--- config.mk ---
export PLATFORM = asap7
export DESIGN_NAME = adder_seq_ctrl
export DESIGN_NICKNAME = d
export VERILOG_FILES = /design/src/rtl/adder_seq_ctrl.sv
export SDC_FILE = /design/constraint.sdc
export NUM_CORES = 1
export LEC_CHECK = 0
export BUFFER_PORTS_ARGS = -buffer_cell BUFx2_ASAP7_75t_R
export CAP_MARGIN = 20
export CELL_PAD_IN_SITES_DETAIL_PLACEMENT = 0
export CELL_PAD_IN_SITES_GLOBAL_PLACEMENT = 1
export CORE_MARGIN = 1.2
export CORE_UTILIZATION = 45
export CORNER = TC
export DETAILED_ROUTE_END_ITERATION = 7
export GPL_TIMING_DRIVEN = 0
export PLACE_DENSITY = 0.91
export SLEW_MARGIN = 20
export SYNTH_ARGS = -nofsm -noshare
export SYNTH_HDL_FRONTEND = slang
export SYNTH_HIERARCHICAL = 1
export SYNTH_MINIMUM_KEEP_SIZE = 0
export SYNTH_SLANG_ARGS = --single-unit
--- constraint.sdc ---
# times in ps, capacitances in fF
create_clock -name clk -period 373 [get_ports clk]
set_clock_uncertainty 20 [all_clocks]
set_input_delay 74.6 -clock clk [delete_from_list [all_inputs] [get_ports clk]]
set_output_delay 74.6 -clock clk [all_outputs]
set_load 0.5 [all_outputs]
--- src/rtl/adder_seq_ctrl.sv ---
// Nibble-serial wide adder: one shared 4-bit adder processes a WIDTH-bit add
// over WIDTH/4 cycles, least significant nibble first, with a registered carry chain.
`timescale 1ns/1ps

module adder (
    input  logic [3:0] a,
    input  logic [3:0] b,
    input  logic       c_in,
    output logic [3:0] sum,
    output logic       c_out
);
    logic [4:0] full_s;

    // 4-bit ripple add with carry in/out
    assign full_s = {1'b0, a} + {1'b0, b} + {4'b0000, c_in};
    assign sum    = full_s[3:0];
    assign c_out  = full_s[4];
endmodule

module adder_seq_ctrl #(
    parameter int WIDTH = 16
) (
    input  logic             clk,
    input  logic             rst_n,
    input  logic             in_valid,
    output logic             in_ready,
    input  logic [WIDTH-1:0] in_a,
    input  logic [WIDTH-1:0] in_b,
    input  logic             in_c,
    output logic             out_valid,
    input  logic             out_ready,
    output logic [WIDTH-1:0] out_sum,
    output logic             out_c,
    output logic             busy
);
    localparam int NIB   = WIDTH / 4;
    localparam int CNT_W = (NIB > 1) ? $clog2(NIB) : 1;
    localparam logic [CNT_W-1:0] LAST_CNT = CNT_W'(NIB - 1);

    typedef enum logic [1:0] {
        S_IDLE = 2'd0,
        S_RUN  = 2'd1,
        S_DONE = 2'd2
    } state_e;

    state_e           state_q, state_d;
    logic [WIDTH-1:0] a_q, a_d;
    logic [WIDTH-1:0] b_q, b_d;
    logic [WIDTH-1:0] sum_q, sum_d;
    logic             carry_q, carry_d;
    logic [CNT_W-1:0] cnt_q, cnt_d;

    logic [3:0]       nib_sum_s;
    logic             nib_c_s;

    adder u_adder (
        .a     (a_q[3:0]),
        .b     (b_q[3:0]),
        .c_in  (carry_q),
        .sum   (nib_sum_s),
        .c_out (nib_c_s)
    );

    // State and datapath registers
    always_ff @(posedge clk or negedge rst_n) begin
        if (!rst_n) begin
            state_q <= S_IDLE;
            a_q     <= '0;
            b_q     <= '0;
            sum_q   <= '0;
            carry_q <= 1'b0;
            cnt_q   <= '0;
        end else begin
            state_q <= state_d;
            a_q     <= a_d;
            b_q     <= b_d;
            sum_q   <= sum_d;
            carry_q <= carry_d;
            cnt_q   <= cnt_d;
        end
    end

    // Next-state and datapath update; the carry register doubles as the
    // final carry-out once the last nibble has been added.
    always_comb begin
        state_d = state_q;
        a_d     = a_q;
        b_d     = b_q;
        sum_d   = sum_q;
        carry_d = carry_q;
        cnt_d   = cnt_q;
        case (state_q)
            S_IDLE: begin
                if (in_valid) begin
                    state_d = S_RUN;
                    a_d     = in_a;
                    b_d     = in_b;
                    carry_d = in_c;
                    cnt_d   = '0;
                end else begin
                    state_d = S_IDLE;
                end
            end
            S_RUN: begin
                a_d     = {4'b0000, a_q[WIDTH-1:4]};
                b_d     = {4'b0000, b_q[WIDTH-1:4]};
                sum_d   = {nib_sum_s, sum_q[WIDTH-1:4]};
                carry_d = nib_c_s;
                cnt_d   = cnt_q + CNT_W'(1);
                if (cnt_q == LAST_CNT) begin
                    state_d = S_DONE;
                end else begin
                    state_d = S_RUN;
                end
            end
            S_DONE: begin
                if (out_ready) begin
                    state_d = S_IDLE;
                end else begin
                    state_d = S_DONE;
                end
            end
            default: begin
                state_d = S_IDLE;
            end
        endcase
    end

    // Handshake/status decode from the registered state
    always_comb begin
        in_ready  = 1'b0;
        out_valid = 1'b0;
        busy      = 1'b0;
        case (state_q)
            S_IDLE:  in_ready  = 1'b1;
            S_RUN:   busy      = 1'b1;
            S_DONE: begin
                out_valid = 1'b1;
                busy      = 1'b1;
            end
            default: in_ready = 1'b0;
        endcase
    end

    assign out_sum = sum_q;
    assign out_c   = carry_q;
endmodule

# == Word level (Yosys, flattened, before mapping) ==
# Cells that the tools add are included.
# totals
register_bits,53
elab_cells,32
# classes
add_sub_neg,3
n_eq_ne,4
reduce_logical,4
muxes,15
# ops
operator,count
case mux 16 bit (2 select lines),2
2-to-1 mux 16 bit,2
2-to-1 mux 2 bit,3
case mux 2 bit (3 select lines),1
adder 4 x 4 -> 5 bit,1
adder 5 x 1 -> 5 bit,1
2-to-1 mux 1 bit,5
equality test 2 bit (second input constant),2
case mux 2 bit (2 select lines),1
adder 2 x 1 -> 2 bit (second input constant),1
equality test 2 x 1 -> 1 bit (second input constant),1
logical NOT 2 bit,1
!= test 2 bit (second input constant),1
case mux 1 bit (2 select lines),1
AND reduction 2 bit,1
nonzero test 2 bit,1
OR reduction 2 bit,1

# == Depth between registers and ports, before layout ==
# Gate-level depths: netlist of run 1.
# logic_depth
word_depth,3
ltp_mapped,9
depth_no_buf,9

# == Hierarchy ==
# The synthesis of run 1 kept the hierarchy.
# modules_own_cells
module,n_inst,seq_area_each_um2,area_each_um2,cells_per_inst
adder_seq_ctrl,1,20.091,37.806,240
adder,1,0.000,1.793,14

# == Least setup slack after synthesis of run 1 ==
# OpenSTA, ideal clock, no wires.
# synth_path
path_kind,flip-flop to flip-flop
from,register b_q[0]
to,"register carry_q, in the netlist out_c"
required_time_ps,344.6
path_slack_ps,78.7
setup_time_ps,8.4
path_stages_with_launch,10
arrival_ps,265.9
n_path_buf,0
path_cell_list,DFFASRHQNx1 > INVx1 > FAx1 > INVx3 > FAx1 > INVx1 > MAJx2 > MAJx2 > AO21x1 > AO22x2
# synth_between
elab_chain_cells,3
# synth_lines
element,line_no,rtl
start: declaration,48,"logic [WIDTH-1:0] b_q, b_d;"
start signal: assignment,69,b_q <= '0;
start signal: assignment,76,b_q <= b_d;
adder 4 x 4 -> 5 bit,15,"assign full_s = {1'b0, a} + {1'b0, b} + {4'b0000, c_in};"
adder 5 x 1 -> 5 bit,15,
net nib_c_s,54,logic nib_c_s;
case mux 1 bit (2 select lines),92,case (state_q)
end signal: assignment,78,carry_q <= carry_d;
end: declaration,50,"logic carry_q, carry_d;"
# The timed path passes the listed nets, and every way through them passes these cells.
# A chain may end at the register's enable or synchronous reset.

# == Final worst setup path of run 1 ==
# layout_path
from,register state_q[1]
to,output port busy
# layout_between
elab_chain_cells,3
word_cells_on_any_way,4
# layout_lines
element,line_no,rtl
start: declaration,46,"state_e state_q, state_d;"
start signal: assignment,74,state_q <= state_d;
equality test 2 bit / equality test 2 x 1 -> 1 bit (equally long branches),134,case (state_q)
OR reduction 2 bit (no source line) (*),-,
2-to-1 mux 1 bit (*),134,
end: declaration,34,output logic busy
# Every way passes the cells marked *; elsewhere a longest branch is shown, timed or not.

==> results of run 1 <==
## layer usage
metal	up-vias	global-route usage, %	part of all wire [%]
M1	1028	-	-
M2	1525	15.22	38
M3	151	14.04	48
M4	35	2.299	8.9
M5	0	2.375	5.1
M6	0	0	0
M7	-	0	0
## power groups by stage
stage / Clock, mW / Sequential (mW) / Combinational [mW]
after floorplan: 0 / 0.331 / 0.434
after CTS: 0.0720 / 0.332 / 0.523
after detailed placement: 0 / 0.338 / 0.522
final: 0.0713 / 0.332 / 0.523
after global placement: 0 / 0.337 / 0.515
after global routing: 0.0768 / 0.337 / 0.552
## state kept, by name, summed over array words and instances (netlist names)
signal / cells
out_c: 1
out_sum: 16
state_q: 2
a_q: 16
cnt_q: 2
b_q: 16
## cell families (layout without fill, tap and decap cells)
kind of cell / count (synthesis) / after routing / share of synthesized area [%]
XOR/XNOR: 4 / 4 / 1.657
adder cells (fa/ha/maj): 6 / 6 / 2.356
flip-flops: 53 / 53 / 50.74
AND/OR/NAND/NOR: 51 / 51 / 11.67
buffers and inverters: 83 / 151 / 12.56
other: 1 / 53 / 0.1105
AO/OA/AOI/OAI: 56 / 56 / 20.91
## Yosys cell counts (all sizes together)
master	count	area share, %
AND2	3	1.0
AND3	30	6.6
AND4	1	0.26
AO21	6	1.3
AO22	1	0.37
AO221	2	0.74
AO32	8	2.4
AOI221	23	12
BUF	17	5.1
DFFASRHQN	53	51
FA	2	1.0
INV	66	7.5
MAJ	4	1.3
NAND2	3	0.66
NOR2	1	0.22
OA21	14	3.6
OAI21	1	0.29
OAI22	1	0.37
OR2	1	0.22
OR3	12	2.7
TIEHI	1	0.11
XNOR2	3	1.3
XOR2	1	0.41
## what timing repair did
| item | 4_1_cts | 5_1_grt |
|---|---|---|
| gates resized for setup | 0 | 2 |
| endpoints found under the setup margin | 0 | 2 |
| hold endpoints to repair | 1 | 5 |
| hold buffers | 1 | 1 |
## cell type report
class	instances	area, um^2	share of cell area [%]
Tap cell	68	1.983	4.038
Buffer	17	2.027	4.127
Timing Repair Buffer	60	4.636	9.442
Clock buffer	8	0.5832	1.188
Sequential cell	53	20.09	40.91
Inverter	66	2.974	6.057
Multi-Input combinational cell	117	14.49	29.51
Tie cell	53	2.318	4.721
## through the flow
step	total power [mW]	area (um^2)	utilization, %	setup slack [ps]
after global placement	0.8523	47.94	56.22	68.94
final	0.9269	49.11	57.59	23.42
after floorplan	0.7645	41.87	-	78.67
after CTS	0.9272	48.60	56.99	5.164
after detailed placement	0.8602	47.94	56.22	64.26
after global routing	0.9654	49.11	57.59	10.19
## how the worst max path moves through the flow
stage | slack [ps] | depth (start not counted) | endpoint | start
6_report | 23 | 6 | busy | state_q[1]
2_1_floorplan | 79 | 9 | out_c | b_q[0]
5_1_grt | 10 | 6 | busy | state_q[1]
3_5_place_dp | 64 | 9 | out_c | a_q[0]
3_3_place_gp | 69 | 9 | out_c | a_q[0]
4_1_cts | 5 | 6 | busy | state_q[1]
==> results.toml, run 1 <==
[floorplan]
core-area_um2 = 85.26
io_pins = 57
initial_utilization_pct = 46.44
die_h_um = 11.78
rows = 34
dieArea_um2 = 138.8
die_x_um = 11.78

[synthesis]
syn_area_per_cell_um2 = 0.1559
ys_types = 31
ys_warn_count = 33
netlist_area_um2 = 39.60
ys_ff_latch = 53
yosysSeqAreaShare_pct = 50.74
netlist_instances = 254

[final_layout]
nFillCells = 487
diodes = 0
drive_gt1_share_pct = 30.48
final_cells = 442
final_common_cell = "BUFx2"
final_cell_mix = "BUFx2, INVx1, DFFASRHQNx1, TIEHIx1, AND3x1"
syn_to_final_growth_pct = 24.01
nets = 412

[clocking]
clockRootBuffer = "BUFx2"
clk_path_buf_depth = 2
cts_buffers = 5
htreeDepth = 2
cts_setup_buffers = 0
tritoncts = "built"
clk_pin_slew_worst_paths_ps = 44
cts_sinks = 53
clock_latency_ps = 57

[global_route]
grt_max_degree = 54
first_global_vias = 2709
gr-usage-all-layers_pct = 6.934
overflow = 0
grt_pass1_wl_mm = 1.235

[timing]
fmax_ghz = 2.861
tightestPinTransition_ps = 94.54
period_needed_ps = 349.6
grt_setup_unrepaired = "false"
fin_hold_ws_ps = 10.76
hold_violations = 0
period_share_pct = 93.72
relSlewSlack_pct = 70.46
setup-violations-final = 0
maxSlewViolCount = 0
tns_ps = 0

[drt]
wl_m3_um = 366
num_vias = 2739
ant_nets = 0
vias_per_cell = 6.197
wl_m2_um = 288
route.detailed.drc = 0
routed_wl_um = 762
wl_per_cell_um = 1.724
dr_wl_m4_um = 68
dr.pass1.iters = 3
drt_iter0_markers = 67

[min_path]
min_to = "b_q[13]"
worstHoldPathCells = 2
hp-class = "in -> reg"
min_from = "in_b[13]"

[outcome]
status = "finished, final reports clean"

[setup_path]
worstPathMaxFanout = 10
crit_chain = "BUFx3 > INVx2 > BUFx3 > NAND2x1 > NAND2x1 > BUFx2"
cp_slowest_cell = "DFFASRHQNx1"
rr_endpoint = "out_sum[14]"
end_kind = "output port"
required_ps = 278
reg2regPathDepth = 8
rrSetupSlack_ps = 59
cp_top_family = "buffers and inverters"
start_kind = "flip-flop"
cp.arrival_ps = 255
crit_buf_inv = 4
crit_type = "reg -> out"
r2r_start = "a_q[0]"
slowest_delay_ps = 63

[place]
place_inst = 430
io_buffers = 56
post-dp-hpwl_um = 576.3
globalplace.congestion = 0.5596

[power_and_ir_drop]
leakage_nw = 29.37
p_int_uw = 577.0
pwr-share-seq_pct = 35.9
cellPowerDensity_nw_per_um2 = 18870
clkPwrFrac_pct = 7.7
swShare_pct = 37.74
pwr-share-comb_pct = 56.4
p_sw_uw = 349.8
vdd_ir_drop_max_mv = 5.500

[flow_run]
drv_cap = 0
Power figures use the tool's default switching activity.
==> inputs of run 2 (changes only) <==
CORE_UTILIZATION = 47   (was 45)
CTS_BUF_LIST = BUFx4_ASAP7_75t_R   (was unset)
PLACE_DENSITY = 0.94   (was 0.91)
SLEW_MARGIN = unset   (was 20)
==> run 2 against run 1 <==
Compared with the run above:
- via count is 0.95% higher
- die area fell by 3.4%
- core utilization is 2.1 points higher
- register-to-register slack improved by 7 ps
- critical path depth did not move
- critical endpoint unchanged
- largest power group unchanged
- highest routed layer unchanged
==> results.toml, run 2 (synthesized netlist as in run 1, its figures left out) <==
[setup_path]
cp.arrival_ps = 265
reg2regPathDepth = 9
end_kind = "output port"
cp_slowest_cell = "DFFASRHQNx1"
cp_top_family = "buffers and inverters"
crit_type = "reg -> out"
required_ps = 278
crit_chain = "BUFx3 > INVx1 > BUFx2 > NAND2x1 > NAND2x1 > BUFx2"
rr_endpoint = "out_c"
rrSetupSlack_ps = 66
start_kind = "flip-flop"
worstPathMaxFanout = 10
crit_start = "state_q[1]"
slowest_delay_ps = 59
r2r_start = "a_q[0]"
crit_buf_inv = 4

[final_layout]
drive_gt1_share_pct = 29.27
final_util_pct = 59.71
diodes = 0
syn_to_final_growth_pct = 22.61
final_cells = 435
nets = 408
final_cell_mix = "INVx1, BUFx2, DFFASRHQNx1, TIEHIx1, AND3x1"

[clocking]
cts_sinks = 53
cts_buffers = 5
htreeDepth = 2
postCtsResizedCells = 0
cts_setup_buffers = 0
clk_pin_slew_worst_paths_ps = 28
clock_latency_ps = 59
clockRootBuffer = "BUFx4"
tritoncts = "built"
hold_buffers = 0
clk_path_buf_depth = 2

[drt]
drt_iter0_markers = 86
wl_per_cell_um = 1.791
num_vias = 2765
vias_per_cell = 6.356
routed_wl_um = 779
dr.pass1.iters = 4
route.detailed.drc = 0
ant_nets = 0

[timing]
tightestPinTransition_ps = 244.6
relSlewSlack_pct = 23.58
hold_violations = 0
period_share_pct = 96.46
period_needed_ps = 359.8
fmax_ghz = 2.779
maxSlewViolCount = 0
setup-violations-final = 0
tns_ps = 0
grt_setup_unrepaired = "false"

[global_route]
first_global_vias = 2701
grt_max_degree = 54
grt_pass1_wl_mm = 1.259
gr-usage-all-layers_pct = 7.204
overflow = 0

[min_path]
min_from = "out_ready"
worstHoldPathCells = 2
min_to = "state_q[1]"
hp-class = "in -> reg"

[floorplan]
dieArea_um2 = 134.1
die_h_um = 11.58
die_x_um = 11.58
core-area_um2 = 81.31
io_pins = 57
rows = 33
initial_utilization_pct = 48.70

[place]
post-dp-hpwl_um = 583.7
globalplace.congestion = 0.5590
io_buffers = 56
place_inst = 428

[power_and_ir_drop]
leakage_nw = 28.75
cellPowerDensity_nw_per_um2 = 19260
vdd_ir_drop_max_mv = 5.006

[outcome]
status = "finished, final reports clean"

[flow_run]
drv_cap = 0
==> run 2: cell count changes in the layout (fill, tap and decap cells not counted) <==
cell,delta
BUFx6f,-1
BUFx12f,-1
BUFx4,+6
BUFx3,-1
INVx1,+1
BUFx2,-9
==> run 2: area by class of cell <==
cell class	instances	area, um^2
Clock buffer	6	0.6124
Fill cell	456	32.76
Sequential cell	53	20.09
Tap cell	66	1.925
Timing Repair Buffer	56	4.082
Buffer	17	2.012
Multi-Input combinational cell	117	14.49
Tie cell	53	2.318
Clock inverter	1	0.05832
Inverter	66	2.960
==> run 2: worst max path at each step <==
stage	end	cells after the start	slack [ps]
after floorplan	out_c	9	79
after CTS	busy	6	12
after global routing	busy	6	2
after detailed placement	out_c	9	68
final	busy	6	13
after global placement	out_c	9	70
==> run 2: where the power goes <==
group	leakage, nW	switching, mW	internal, mW
sequential	9.26	0.0475	0.286
combinational	18.7	0.253	0.268
clock	0.767	0.0498	0.0300
total	28.7	0.350	0.585
==> run 2: routing by layer <==
| layer | up-vias | GRT usage, % | wire (um) |
|---|---|---|---|
| M1 | 1019 | - | - |
| M2 | 1533 | 15.56 | 286 |
| M3 | 175 | 14.42 | 377 |
| M4 | 38 | 2.396 | 71 |
| M5 | 0 | 2.991 | 45 |
| M6 | 0 | 0 | 0 |
| M7 | - | 0 | 0 |
==> run 2: per-stage QoR <==
step | worst slack [ps] | hold slack [ps] | instance area (um^2) | power, mW
2_1_floorplan | 78.67 | 33.44 | 41.87 | 0.7645
3_3_place_gp | 69.69 | 40.37 | 47.88 | 0.8514
3_5_place_dp | 68.14 | 41.50 | 47.88 | 0.8604
4_1_cts | 12.11 | 0.5976 | 48.55 | 0.9373
5_1_grt | 2.290 | 0.7065 | 48.55 | 0.9721
6_report | 13.19 | 2.365 | 48.55 | 0.9352
==> inputs of run 3 (changes only) <==
CORE_MARGIN = unset   (was 1.2)
==> run 3 against run 2 <==
Compared with the run above:
- sequential share of layout area shrank 0.062 points
- total power fell by 0.15%
- largest power group unchanged
- final cell count rose by 0.23%
- critical path depth unchanged
- highest routed layer unchanged
- design area increased by 0.15%
- core utilization grew 0.090 points
- sequential power hardly changed
- first-iteration DRC count fell by 17%
==> results.toml, run 3 (synthesized netlist as in run 1, its figures left out) <==
[clocking]
hold_buffers = 0
postCtsResizedCells = 0
clk_pin_slew_worst_paths_ps = 29
cts_setup_buffers = 0
clockRootBuffer = "BUFx4"
clock_latency_ps = 58
cts_sinks = 53
tritoncts = "built"
cts_buffers = 5
htreeDepth = 2
clk_path_buf_depth = 2

[setup_path]
slowest_delay_ps = 59
cp_slowest_cell = "DFFASRHQNx1"
start_kind = "flip-flop"
cp_top_family = "buffers and inverters"
reg2regPathDepth = 9
required_ps = 278
crit_cells = 6
cp.arrival_ps = 266
end_kind = "output port"
worstPathMaxFanout = 10
crit_chain = "BUFx3 > INVx1 > BUFx2 > NAND2x1 > NAND2x1 > BUFx2"
crit_buf_inv = 4
crit_type = "reg -> out"

[final_layout]
final_cells = 436
final_cell_mix = "BUFx2, INVx1, DFFASRHQNx1, TIEHIx1, AND3x1"
nets = 409
post-route-cell-area_um2 = 48.62
diodes = 0
nFillCells = 447
final_common_cell = "BUFx2"
drive_gt1_share_pct = 29.46
syn_to_final_growth_pct = 22.79

[floorplan]
io_pins = 57
dieArea_um2 = 124.9
die_x_um = 11.18
die_h_um = 11.18
initial_utilization_pct = 48.70
core-area_um2 = 81.31
rows = 33

[timing]
relSlewSlack_pct = 27.37
maxSlewViolCount = 0
grt_setup_unrepaired = "false"
tns_ps = 0
tightestPinTransition_ps = 232.4
hold_violations = 0
period_share_pct = 96.57
setup-violations-final = 0
fmax_ghz = 2.776
period_needed_ps = 360.2
fin_hold_ws_ps = 14.10

[power_and_ir_drop]
pwr-share-seq_pct = 35.7
vdd_ir_drop_max_mv = 5.237
leakage_nw = 28.82
cellPowerDensity_nw_per_um2 = 19200
pwr-share-comb_pct = 55.8
power_uw = 933.8
p_int_uw = 584.8
clkPwrFrac_pct = 8.5
p_sw_uw = 349.0
swShare_pct = 37.37

[drt]
drt_iter0_markers = 71
vias_per_cell = 6.294
routed_wl_um = 753
wl_per_cell_um = 1.727
num_vias = 2744
route.detailed.drc = 0
ant_nets = 0
dr.pass1.iters = 3

[global_route]
overflow = 0
grt_max_degree = 54
grt_pass1_wl_mm = 1.242
first_global_vias = 2688
gr-usage-all-layers_pct = 7.727

[outcome]
status = "finished, final reports clean"

[min_path]
hp-class = "in -> reg"
worstHoldPathCells = 2

[place]
place_inst = 428
globalplace.congestion = 0.5510
place_area_um2 = 47.88
post-dp-hpwl_um = 554.8
io_buffers = 56

[flow_run]
drv_cap = 0
==> run 3: cell types whose count changed in the layout (fill, tap and decap cells not counted), sizes merged <==
cell	previous run	this run
BUF	79	80
==> run 3: path summary, 6_finish.rpt <==
path | startpoint | endpoint | slack (ps)
max | state_q[1] | busy | 13
min reg2reg | a_q[15] | a_q[11] | 40
min in group asynchronous | rst_n | out_sum[2] | 40
min | in_a[13] | a_q[13] | 14
max reg2reg | b_q[0] | out_c | 65
max in group asynchronous | rst_n | a_q[1] | 249
==> run 3: stage by stage <==
stage / utilization, % / setup slack (ps)
after detailed placement: 58.88 / 67.69
after global placement: 58.88 / 69.72
after CTS: 59.71 / 12.48
after floorplan: - / 78.67
final: 59.80 / 12.78
after global routing: 59.80 / 0.3337
==> run 3: area by class of cell <==
cell class,count,area [um^2],area share [%]
clock inverters,1,0.05832,0.1199
flip-flops and latches,53,20.09,41.32
plain buffers,17,2.012,4.138
inverters,66,2.960,6.087
well taps,66,1.925,3.958
repair buffers,57,4.155,8.546
clock buffers,6,0.6124,1.259
tie cells,53,2.318,4.768
multi-input cells,117,14.49,29.81
==> run 3: routing by layer <==
layer / GRT usage, % / vias up / routed length, um
M1: - / 1022 / -
M2: 17.24 / 1524 / 276
M3: 15.66 / 161 / 371
M4: 2.662 / 37 / 70
M5: 2.259 / 0 / 35
M6: 0 / 0 / 0
M7: 0 / - / 0
==> run 3: power groups by stage <==
stage          sequential, mW  clock [mW]  combinational [mW]
6_report                0.333      0.0796               0.521
5_1_grt                 0.337      0.0856               0.548
3_5_place_dp            0.338           0               0.521
3_3_place_gp            0.337           0               0.514
4_1_cts                 0.333      0.0802               0.522
2_1_floorplan           0.331           0               0.434
